[src/rtl/instr_prefetch.sv]
`default_nettype none
// ============================================================================
//  Module      : instr_prefetch
//  Description : Instruction prefetch unit. Issues sequential fetches to a
//                1-cycle-latency instruction memory and buffers the returned
//                words, tagged with their PCs, in a small show-ahead queue.
//                A redirect flushes the queue, drops any in-flight response
//                and restarts fetching at the redirect target.
//  Ports       : clk            - clock, all state updates on rising edge
//                reset          - asynchronous reset, active low
//                in_mem_addr    - instruction memory address (fetch PC)
//                in_mem_en      - fetch request this cycle
//                in_mem         - memory read data, valid one cycle later
//                redirect_valid - branch/jump redirect strobe
//                redirect_pc    - redirect target address
//                instr_valid    - queue head holds a valid instruction
//                instr_ready    - consumer accepts the head this cycle
//                instr          - instruction at queue head
//                instr_pc       - PC of the instruction at queue head
//                count          - number of valid queue entries
//  Revision    : 1.0 - initial release
// ============================================================================
module instr_prefetch #(
   parameter int unsigned         ADDR_W   = 32,
   parameter int unsigned         INSTR_W  = 32,
   parameter int unsigned         DEPTH    = 4,
   parameter logic [ADDR_W-1:0]   RESET_PC = '0,
   parameter logic [ADDR_W-1:0]   PC_STEP  = ADDR_W'(4)
) (
   input  logic                     clk,
   input  logic                     reset,
   output logic [ADDR_W-1:0]        in_mem_addr,
   output logic                     in_mem_en,
   input  logic [INSTR_W-1:0]       in_mem,
   input  logic                     redirect_valid,
   input  logic [ADDR_W-1:0]        redirect_pc,
   output logic                     instr_valid,
   input  logic                     instr_ready,
   output logic [INSTR_W-1:0]       instr,
   output logic [ADDR_W-1:0]        instr_pc,
   output logic [$clog2(DEPTH):0]   count
);

   localparam int unsigned          c_ptr_w     = $clog2(DEPTH);
   localparam logic [c_ptr_w:0]     c_depth_cnt = (c_ptr_w+1)'(DEPTH);
   localparam logic [c_ptr_w+1:0]   c_depth_occ = (c_ptr_w+2)'(DEPTH);
   localparam logic [c_ptr_w:0]     c_one_cnt   = (c_ptr_w+1)'(1);
   localparam logic [c_ptr_w-1:0]   c_one_ptr   = c_ptr_w'(1);

   // Fetch state
   logic [ADDR_W-1:0]   r_fetch_pc;
   logic [ADDR_W-1:0]   r_req_pc;
   logic                r_inflight;

   // Queue state
   logic [c_ptr_w-1:0]  r_wr_ptr;
   logic [c_ptr_w-1:0]  r_rd_ptr;
   logic [c_ptr_w:0]    r_count;
   logic [ADDR_W-1:0]   r_mem_pc    [DEPTH];
   logic [INSTR_W-1:0]  r_mem_instr [DEPTH];

   logic                w_pop;
   logic                w_pop_eff;
   logic                w_push;
   logic                w_fetch;
   logic [c_ptr_w+1:0]  w_occ;

   assign w_pop     = (r_count != '0) && instr_ready;
   // A redirect cancels both ends of the queue in the same cycle.
   assign w_pop_eff = w_pop && !redirect_valid;
   assign w_push    = r_inflight && !redirect_valid;

   // Occupancy reserves a slot for the outstanding response so the queue
   // can never be overrun; a simultaneous pop frees one slot for the new
   // request when the queue plus in-flight word are exactly full.
   assign w_occ   = {1'b0, r_count} + (c_ptr_w+2)'(r_inflight);
   assign w_fetch = reset && !redirect_valid &&
                    ((w_occ < c_depth_occ) || ((w_occ == c_depth_occ) && w_pop));

   assign in_mem_addr = r_fetch_pc;
   assign in_mem_en   = w_fetch;
   assign instr_valid = (r_count != '0);
   assign instr       = r_mem_instr[r_rd_ptr];
   assign instr_pc    = r_mem_pc[r_rd_ptr];
   assign count       = r_count;

   // Control state
   always_ff @(posedge clk or negedge reset) begin
      if (!reset) begin
         r_fetch_pc <= RESET_PC;
         r_req_pc   <= RESET_PC;
         r_inflight <= 1'b0;
         r_wr_ptr   <= '0;
         r_rd_ptr   <= '0;
         r_count    <= '0;
      end else if (redirect_valid) begin
         r_fetch_pc <= redirect_pc;
         r_inflight <= 1'b0;
         r_wr_ptr   <= '0;
         r_rd_ptr   <= '0;
         r_count    <= '0;
      end else begin
         if (w_fetch) begin
            r_fetch_pc <= r_fetch_pc + PC_STEP;
            r_req_pc   <= r_fetch_pc;
            r_inflight <= 1'b1;
         end else begin
            r_inflight <= 1'b0;
         end

         if (w_push) begin
            r_wr_ptr <= r_wr_ptr + c_one_ptr;
         end
         if (w_pop_eff) begin
            r_rd_ptr <= r_rd_ptr + c_one_ptr;
         end

         case ({w_push, w_pop_eff})
            2'b10:   r_count <= r_count + c_one_cnt;
            2'b01:   r_count <= r_count - c_one_cnt;
            default: r_count <= r_count;
         endcase
      end
   end

   // Queue storage: contents are only observed through valid entries,
   // so it carries no reset.
   always_ff @(posedge clk) begin
      if (w_push) begin
         r_mem_pc[r_wr_ptr]    <= r_req_pc;
         r_mem_instr[r_wr_ptr] <= in_mem;
      end
   end

`ifndef SYNTHESIS
   a_no_overflow: assert property (@(posedge clk) disable iff (!reset)
      !(w_push && !w_pop_eff && (r_count == c_depth_cnt)))
      else $error("instr_prefetch: push into full queue");
`endif

endmodule
`default_nettype wire

[config.mk]
export PLATFORM = ihp-sg13g2
export DESIGN_NAME = instr_prefetch
export DESIGN_NICKNAME = d
export VERILOG_FILES = /design/src/rtl/instr_prefetch.sv
export SDC_FILE = /design/constraint.sdc
export NUM_CORES = 1
export LEC_CHECK = 0
export BUFFER_PORTS_ARGS = -buffer_cell sg13g2_buf_2
export CAP_MARGIN = 20
export CORE_AREA = 18 18 347 350
export DETAILED_ROUTE_END_ITERATION = 10
export DIE_AREA = 0 0 365 368
export PLACE_DENSITY_LB_ADDON = 0.3
export SYNTH_ARGS = -nofsm -noshare
export SYNTH_HDL_FRONTEND = slang
export SYNTH_SLANG_ARGS = --single-unit
[constraint.sdc]
create_clock -name clk -period 1.6 [get_ports clk]
set_input_delay 0.08 -clock clk [delete_from_list [all_inputs] [get_ports clk]]
set_output_delay 0.08 -clock clk [all_outputs]
set_load 0.01 [all_outputs]
==> run metrics, run 1 <==
FF+latch count, synth=328; DRC Markers=0; Setup-failing EPs final=0; Root Buffer=buf_16; Routed Antenna Nets=0; share of cells above drive strength 1=0.178; Avg WL per Cell=35.2 microns; DIE AREA=134000 sq um; Slew Limit Headroom=0.891; type of the tightest min-delay check=input pin to register; CTS H-tree lvls=3; GRT overflow=0; status=finished clean; initial antenna violation count=0; Max Buffers Root-to-Sink=3; post-synth top area cell=dfrbpq_1; hold_ws=0.113 ns; vias in the first global route=10400; delay-heaviest family, CP=simple AND/OR/NAND/NOR gates; sequential share of power=0.560; fin. max-slew vios=0; Net Sw Frac=0.178; ys flop type=dfrbpq_1; Worst Setup Start Kind=register; # rows=87; largest net degree at the start of global routing=9; ANT cells=0; HPWL reported at the end of detailed placement=41700 microns; Worst EP required=1.77 ns; Period minus WS final=1.43 ns; leading cell types by count after synthesis=dfrbpq_1 (328), mux2_1 (290), mux4_1 (64); final-report hold violation count=0; synthesis-to-layout area growth=27.6%; WS Path Type=register to register; max incr delay on CP=0.27 ns; CTS tree=done; Clock power frac=0.316; DR iter-0 viols=287; Filler cells=6797; top cell type's share of synthesized area=0.600; WL final=55500 microns; Max Cap Violations=0; critical path arrival=1.60 ns; chip width=365 microns; Worst Tran Pin Value=0.272 ns; nets=1639; Tcrit/Tclk final=0.896; synth unique cells=32; CP endpoint kind=register; first-pass GRT wire length=81900 microns; aggregate global-route resource usage=0.0538; Initial DRT Pass Iterations=4; Crit-path slowest cell=and4_1; placed cell area=30500 sq um; NetSw=4.37 mW; clk slew on worst S/H paths=0.03 ns; TAP cells=0; RD Place Congestion=0.490; peak supply drop=17.9 mV; Buffers on Ports=168; Setup Skew=0.00684 ns; part of the Yosys area used for sequential elements=0.600; Leak=4850 nW; Starting Density=0.248; Int Power=20.2 mW; Syn Inst Count=979; clock latency on the worst-skew pair=0.29 ns; Core Area=108000 sq um; Post-Syn Area=26800 sq um; Final Cell Area=34200 sq um; CP bufs+invs=2; critical path cell sequence=and4_1, and4_1, nand3_1, buf_4, buf_1, or4_1, nand3_1; via/cell ratio=5.75; Vias=9068; max-fanout violation count=0; top post-synthesis cells by area=dfrbpq_1 (60%), mux2_1 (20%), mux4_1 (9.1%); FMAX=697 MHz; Die Y=368 microns; CTS Sinks=328; Ys Warns=1; Logic pwr share=0.124; Num CTS Buffers=50; IO Pins=169; count leader, synth=dfrbpq_1; Syn Area/Cell=27.3 sq um; Worst Path Max Fanout=8; Power Density=719 nW/um^2
kinds of logic (layout without fill, tap and decap cells):
kind of cell,Yosys count,count (layout),synth area share
XOR/XNOR,28,28,0.0152
other,1,256,0.000271
multiplexers,355,355,0.288
buffers and inverters,87,429,0.0321
AND/OR/NAND/NOR,142,142,0.0506
AO/OA/AOI/OAI,38,38,0.0134
flip-flops,328,328,0.600
power by group through the flow:
| stage | combinational (mW) | clock [mW] | sequential (mW) |
|---|---|---|---|
| finish | 3.05 | 7.75 | 13.7 |
| global route | 3.34 | 8.20 | 13.9 |
| CTS | 3.14 | 7.88 | 13.8 |
| detailed placement | 3.01 | 0 | 13.8 |
| global placement | 3.01 | 0 | 13.8 |
| floorplan | 1.96 | 0 | 13.6 |
layout by cell type, fill, tap and decap left out, drive strengths merged:
cell type	n
a21o	2
mux4	64
and4	9
nor2b	10
o21ai	32
a221oi	1
mux2	291
tiehi	256
nor4	10
and2	7
nand2b	2
or2	2
xnor2	13
nand4	16
dlygate4sd3	64
a21oi	3
inv	7
nor2	11
or4	7
and3	4
buf	358
nand2	40
xor2	15
nor3	4
nand3	20
dfrbpq	328
area by class of cell:
type | count | area [sq um] | share of cell area
Inverter | 7 | 38.1 | 0.00112
Multi-Input combinational cell | 563 | 9840 | 0.288
Sequential cell | 328 | 16100 | 0.471
Clock buffer | 57 | 2590 | 0.0757
Timing Repair Buffer | 365 | 3760 | 0.110
Tie cell | 256 | 1860 | 0.0544
registers in the layout, summed over array words and instances (netlist names):
register	count
count	3
in_mem_addr	32
r_inflight	1
r_mem_instr	128
r_mem_pc	128
r_rd_ptr	2
r_req_pc	32
r_wr_ptr	2
worst register-to-register path, delay by kind of cell (launching register included):
family	cells	stage delay, ns
simple gates	5	0.82
buf+inv	2	0.28
flops	1	0.22
metal layers:
layer	routed length (microns)	vias up	track usage
Metal5	0	-	0
Metal1	-	4860	-
Metal3	26400	36	0.0941
Metal2	28900	4172	0.123
Metal4	178	0	0
per-stage QoR:
step / util / TNS, ns / std cells / setup slack [ns] / power, mW
after floorplan: - / 0 / 1234 / 0.272 / 15.6
after global placement: 0.283 / 0 / 1453 / 0.122 / 16.8
after detailed placement: 0.283 / 0 / 1453 / 0.134 / 16.9
after CTS: 0.316 / 0 / 1574 / 0.00767 / 24.8
after global routing: 0.316 / -0.000579 / 1576 / -0.000579 / 25.4
final: 0.316 / 0 / 1576 / 0.166 / 24.6
worst paths after layout:
path                                               endpoint                  startpoint  slack (ns)  cells after the start
worst min register to register    r_mem_pc[3][12]$_DFFE_PP_   r_mem_pc[3][12]$_DFFE_PP_        0.31                      1
worst max-delay path            in_mem_addr[30]$_DFFE_PN0P_  in_mem_addr[8]$_DFFE_PN0P_        0.17                      7
max in group asynchronous           r_req_pc[1]$_DFFE_PN0P_                       reset        0.64                      5
worst max register to register  in_mem_addr[30]$_DFFE_PN0P_  in_mem_addr[8]$_DFFE_PN0P_        0.17                      7
worst min-delay path                r_rd_ptr[1]$_DFFE_PN0P_                 instr_ready        0.11                      4
min in group asynchronous        in_mem_addr[2]$_DFFE_PN0P_                       reset        0.21                      2
what timing repair did:
item,in CTS,in global routing
setup buffers,0,2
hold buffers,64,0
endpoints found under the hold margin,160,0
endpoints found under the setup margin,0,4
gates resized for setup,0,2
Power figures use the tool's default switching activity.
==> inputs of run 2 (changes only) <==
==> constraint.sdc (replaced) <==
create_clock -name clk -period 1.8 [get_ports clk]
set_input_delay 0.09 -clock clk [delete_from_list [all_inputs] [get_ports clk]]
set_output_delay 0.09 -clock clk [all_outputs]
set_load 0.01 [all_outputs]
==> run metrics, run 2 (same netlist as run 1, synthesis figures left out) <==
Max Cap Violations=0 (unchanged); Metal3 WL post-DR=26200 microns (-1.0%); largest net degree at the start of global routing=9 (unchanged); largest registers=r_mem_instr: 128 flops, r_mem_pc: 128 flops; Core Area=108000 sq um (unchanged); Starting Density=0.248 (unchanged); nets=1620 (-1.2%); Power Density=642 nW/um^2 (-11%); chip width=365 microns (unchanged); Max Buffers Root-to-Sink=3 (unchanged); initial antenna violation count=0 (unchanged); hold_ws=0.0494 ns (-0.0634 ns); RD Place Congestion=0.491 (+0.27%); TAP cells=0 (unchanged); Worst Path Max Fanout=8 (unchanged); CP endpoint kind=output pin; max-fanout violation count=0 (unchanged); Worst Setup Start Kind=register; post_cts resized=0 (unchanged); Leak=4870 nW (+0.38%); IO Pins=169 (unchanged); aggregate global-route resource usage=0.0538 (about the same); GRT overflow=0 (unchanged); WL Metal2=28900 microns (+0.16%); DR WL Metal4=294 microns (+65%); Tcrit/Tclk final=0.886; commonest cells after routing, fill and taps aside=dfrbpq_1 (328), mux2_1 (290), tiehi (256); Period minus WS final=1.60 ns; critical path arrival=1.51 ns (-0.09 ns); final worst slack=0.205 ns (+0.0383 ns); WS Path Type=register to output pin; ANT cells=0 (unchanged); HP Start=redirect_valid; clk slew on worst S/H paths=0.03 ns (about the same); Filler cells=6759 (-0.56%); delay-heaviest family, CP=simple AND/OR/NAND/NOR gates; clock latency on the worst-skew pair=0.29 ns (about the same); commonest non-fill, non-tap cell in the layout=dfrbpq_1; CTS Sinks=328 (unchanged); Root Buffer=buf_16; first-pass GRT wire length=81600 microns (-0.34%); Initial DRT Pass Iterations=4 (unchanged); Avg WL per Cell=35.6 microns (+1.0%); final-report hold violation count=0 (unchanged); Setup-failing EPs final=0 (unchanged); unrepaired setup endpoints after global routing=no; DR iter-0 viols=334 (+16%); Top Layer Used=Metal4; via/cell ratio=5.79 (+0.62%); Buffers on Ports=168 (unchanged); FMAX=627 MHz; Die Y=368 microns (unchanged); fin. max-slew vios=0 (unchanged); synthesis-to-layout area growth=27.1%; CP bufs+invs=3 (+1); reg2reg start=in_mem_addr[6]$_DFFE_PN0P_; worst setup path start=count[0]$_DFFE_PN0P_; Setup Skew=0.00790 ns (+0.00107 ns); HPWL reported at the end of detailed placement=41300 microns (-1.0%); Num CTS Buffers=50 (unchanged); Routed Antenna Nets=0 (unchanged); CTS tree=done; CTS H-tree lvls=3 (unchanged); Place WS=0.238 ns (+0.104 ns); critical path cell sequence=nor2b_2, a221oi_1, nand2_2, or2_1, buf_4, inv_1, buf_2; share of cells above drive strength 1=0.170 (-0.00810); # rows=87 (unchanged); Worst EP required=1.71 ns (-0.06 ns); vias in the first global route=10200 (-1.2%); Slew Limit Headroom=0.854 (-0.0375); Vias=9014 (-0.60%); status=finished clean; total power=21.8 mW (-11%); DRC Markers=0 (unchanged); max incr delay on CP=0.24 ns (-0.03 ns); peak supply drop=6.10 mV (-66%); WL final=55400 microns (-0.18%); Worst Tran Pin Value=0.366 ns (+0.0940 ns); DIE AREA=134000 sq um (unchanged); post-route setup TNS=0 ns (unchanged); Crit-path slowest cell=dfrbpq_1; type of the tightest min-delay check=input pin to register
run 2: final cells by class:
| cell class | count | area, sq um | share of cell area |
|---|---|---|---|
| Timing Repair Buffer | 346 | 3640 | 0.107 |
| Inverter | 7 | 38.1 | 0.00112 |
| Tie cell | 256 | 1860 | 0.0546 |
| Multi-Input combinational cell | 563 | 9840 | 0.289 |
| Clock buffer | 57 | 2590 | 0.0760 |
| Sequential cell | 328 | 16100 | 0.472 |
run 2: stage by stage:
stage / instance area (sq um) / instances / util
detailed placement: 30400 / 1434 / 0.281
global route: 34000 / 1557 / 0.315
global placement: 30400 / 1434 / 0.281
finish: 34000 / 1557 / 0.315
floorplan: 28600 / 1234 / -
CTS: 34000 / 1556 / 0.315
run 2: layer usage:
metal / vias to the layer above / GRT usage
Metal2: 4119 / 0.124
Metal5: - / 0
Metal4: 0 / 0.0000929
Metal3: 71 / 0.0935
Metal1: 4824 / -
run 2: what timing repair did:
item / in CTS / in global routing
endpoints found under the hold margin: 161 / 0
setup buffers: 0 / 1
hold buffers: 65 / 0
setup endpoints to repair: 0 / 1
run 2: report_power, final:
group	internal (mW)	total (mW)	switching (mW)
clock	4.60	6.91	2.31
sequential	11.7	12.2	0.581
combinational	1.67	2.69	1.02
total	17.9	21.8	3.90
run 2: path summary, 6_finish.rpt:
check	depth (start not counted)	slack (ns)	end
min in group asynchronous	2	0.40	in_mem_addr[2]$_DFFE_PN0P_
max	7	0.20	in_mem_en
min reg2reg	1	0.31	r_mem_pc[1][21]$_DFFE_PP_
max in group asynchronous	6	0.49	in_mem_addr[27]$_DFFE_PN0P_
max reg2reg	7	0.25	in_mem_addr[30]$_DFFE_PN0P_
min	2	0.05	r_rd_ptr[0]$_DFFE_PN0P_
==> inputs of run 3 (changes only) <==
--- a/config.mk
+++ b/config.mk
@@ -7,10 +7,10 @@
 export LEC_CHECK = 0
 export BUFFER_PORTS_ARGS = -buffer_cell sg13g2_buf_2
 export CAP_MARGIN = 20
-export CORE_AREA = 18 18 347 350
+export CORE_AREA = 20 20 349 352
 export DETAILED_ROUTE_END_ITERATION = 10
-export DIE_AREA = 0 0 365 368
-export PLACE_DENSITY_LB_ADDON = 0.3
+export DIE_AREA = 0 0 369 372
+export PLACE_DENSITY = 0.52
 export SYNTH_ARGS = -nofsm -noshare
 export SYNTH_HDL_FRONTEND = slang
 export SYNTH_SLANG_ARGS = --single-unit
==> run metrics, run 3 (same netlist as run 1, synthesis figures left out) <==
IO Pins=169 (unchanged); HP Start=redirect_pc[27]; placed insts=1445 (+0.77%); Max Cap Violations=0 (unchanged); Setup Skew=0.00364 ns (-0.00426 ns); Root Buffer=buf_16; initial antenna violation count=0 (unchanged); sequential share of power=0.560 (about the same); CTS Sinks=328 (unchanged); Slew Limit Headroom=0.855 (+0.00120); post-route setup TNS=0 ns (unchanged); unrepaired setup endpoints after global routing=no; Tcrit/Tclk final=0.894 (+0.00811); Power Density=640 nW/um^2 (-0.26%); Worst EP required=1.71 ns (about the same); largest net degree at the start of global routing=9 (unchanged); reg-to-reg slack, setup=0.30 ns (+0.05 ns); first-pass GRT wire length=82000 microns (+0.42%); critical path cell sequence=and2_1, a221oi_1, buf_2, nand2_2, or2_1, buf_4, inv_1, buf_2; hold path cells=3 (+1); RD Place Congestion=0.510 (+3.8%); vias in the first global route=10100 (-1.2%); CTS tree=done; largest registers=r_mem_instr: 128 flops, r_mem_pc: 128 flops; Worst Setup Start Kind=register; Num CTS Buffers=50 (unchanged); post_cts resized=0 (unchanged); peak supply drop=12.9 mV (+110%); Metal3 WL post-DR=26600 microns (+1.6%); WL Metal2=29200 microns (+1.0%); CTS H-tree lvls=3 (unchanged); ANT cells=0 (unchanged); delay-heaviest family, CP=buffers and inverters; max-fanout violation count=0 (unchanged); Int Power=17.9 mW (about the same); CP bufs+invs=4 (+1); share of cells above drive strength 1=0.176 (+0.00541); Reg2Reg Depth=7 (unchanged); # rows=87 (unchanged); Avg WL per Cell=35.8 microns (+0.62%); hold_ws=0.0622 ns (+0.0128 ns); hold path endpoint=in_mem_addr[27]$_DFFE_PN0P_; Die Y=372 microns (+1.1%); Vias=9012 (-0.022%); reg2reg start=in_mem_addr[7]$_DFFE_PN0P_; HPWL reported at the end of detailed placement=41800 microns (+1.3%); CP dominant cell by count=buf_2; type of the tightest min-delay check=input pin to register; fin. max-slew vios=0 (unchanged); chip width=369 microns (+1.1%); max incr delay on CP=0.21 ns (-0.03 ns); Filler cells=6815 (+0.83%); TAP cells=0 (unchanged); Logic pwr share=0.123 (about the same); aggregate global-route resource usage=0.0530 (-0.000782); Worst Path Max Fanout=7 (-1); via/cell ratio=5.75 (-0.60%); Leak=4870 nW (-0.17%); DIE AREA=137000 sq um (+2.2%); Period minus WS final=1.61 ns (+0.0146 ns); DR iter-0 viols=288 (-14%); Setup-failing EPs final=0 (unchanged); FMAX=621 MHz (-0.91%); Worst Tran Pin Value=0.363 ns (-0.00301 ns); DRC Markers=0 (unchanged); nets=1629 (+0.56%); status=finished clean; Core Area=108000 sq um (+0.15%); commonest cells after routing, fill and taps aside=dfrbpq_1 (328), mux2_1 (290), tiehi (256); reg2reg end=in_mem_addr[30]$_DFFE_PN0P_; GRT overflow=0 (unchanged); Buffers on Ports=168 (unchanged); DR WL Metal4=231 microns (-21%); WL final=56000 microns (+1.2%); clock latency on the worst-skew pair=0.28 ns (about the same); final-report hold violation count=0 (unchanged); NetSw=3.91 mW (+0.29%); Starting Density=0.248 (-0.000362); Clock power frac=0.316 (about the same); Crit-path slowest cell=dfrbpq_1; Max Buffers Root-to-Sink=3 (unchanged); critical path arrival=1.52 ns (about the same); non-filler instance count after layout=1566 (+0.58%); Initial DRT Pass Iterations=4 (unchanged); WS Path Type=register to output pin; CP endpoint kind=output pin; clk slew on worst S/H paths=0.03 ns (about the same); Net Sw Frac=0.179 (+0.000424); Routed Antenna Nets=0 (unchanged); commonest non-fill, non-tap cell in the layout=dfrbpq_1; synthesis-to-layout area growth=27.5%
==> run 3: cell count changes in the layout (fill, tap and decap cells not counted), sizes merged <==
cell         previous run  this run
buf                   338       350
dlygate4sd3            65        62
==> run 3: layout make-up <==
| class | instances | area [sq um] | area share |
|---|---|---|---|
| clock buffers | 57 | 2590 | 0.0757 |
| flip-flops and latches | 328 | 16100 | 0.471 |
| multi-input cells | 563 | 9840 | 0.288 |
| tie cells | 256 | 1860 | 0.0544 |
| repair buffers | 355 | 3750 | 0.110 |
| inverters | 7 | 38.1 | 0.00112 |
==> run 3: power by group through the flow <==
stage	registers, mW	logic (mW)	clock network [mW]
5_1_grt	12.4	2.95	7.30
2_1_floorplan	12.1	1.75	0
3_5_place_dp	12.3	2.66	0
6_report	12.2	2.70	6.91
3_3_place_gp	12.3	2.66	0
4_1_cts	12.3	2.78	7.03
==> run 3: through the flow <==
step	cell area [sq um]	setup slack, ns	utilization	power [mW]
final	34100	0.190	0.316	21.8
after global routing	34100	0.0247	0.316	22.6
after CTS	34100	0.0617	0.316	22.1
after detailed placement	30500	0.311	0.282	15.0
after global placement	30500	0.343	0.282	15.0
after floorplan	28600	0.472	-	13.8
==> run 3: worst min-delay path, stage by stage <==
cell and delay, ns:
buf_2 0.08, nand2_1 0.06, nand3_1 0.05
==> run 3: metal layers <==
layer   track usage  part of all wire  vias up
Metal5            0           0.00011        -
Metal4            0            0.0041        4
Metal3       0.0913              0.47       67
Metal2        0.124              0.52     4094
Metal1            -                 -     4847
==> run 3: repair_timing <==
action,CTS,global route
setup buffers,0,2
hold endpoints to repair,156,0
hold buffers,62,0
setup endpoints to repair,0,1
==> run 3: worst max-delay path by stage <==
stage	to	cells past startpoint	slack [ns]	startpoint
floorplan	in_mem_addr[30]$_DFFE_PN0P_	8	0.47	in_mem_addr[15]$_DFFE_PN0P_
global placement	in_mem_addr[20]$_DFFE_PN0P_	7	0.34	in_mem_addr[7]$_DFFE_PN0P_
detailed placement	in_mem_addr[30]$_DFFE_PN0P_	7	0.31	in_mem_addr[8]$_DFFE_PN0P_
CTS	in_mem_en	7	0.06	count[1]$_DFFE_PN0P_
global route	in_mem_en	8	0.02	count[1]$_DFFE_PN0P_
finish	in_mem_en	8	0.19	count[1]$_DFFE_PN0P_
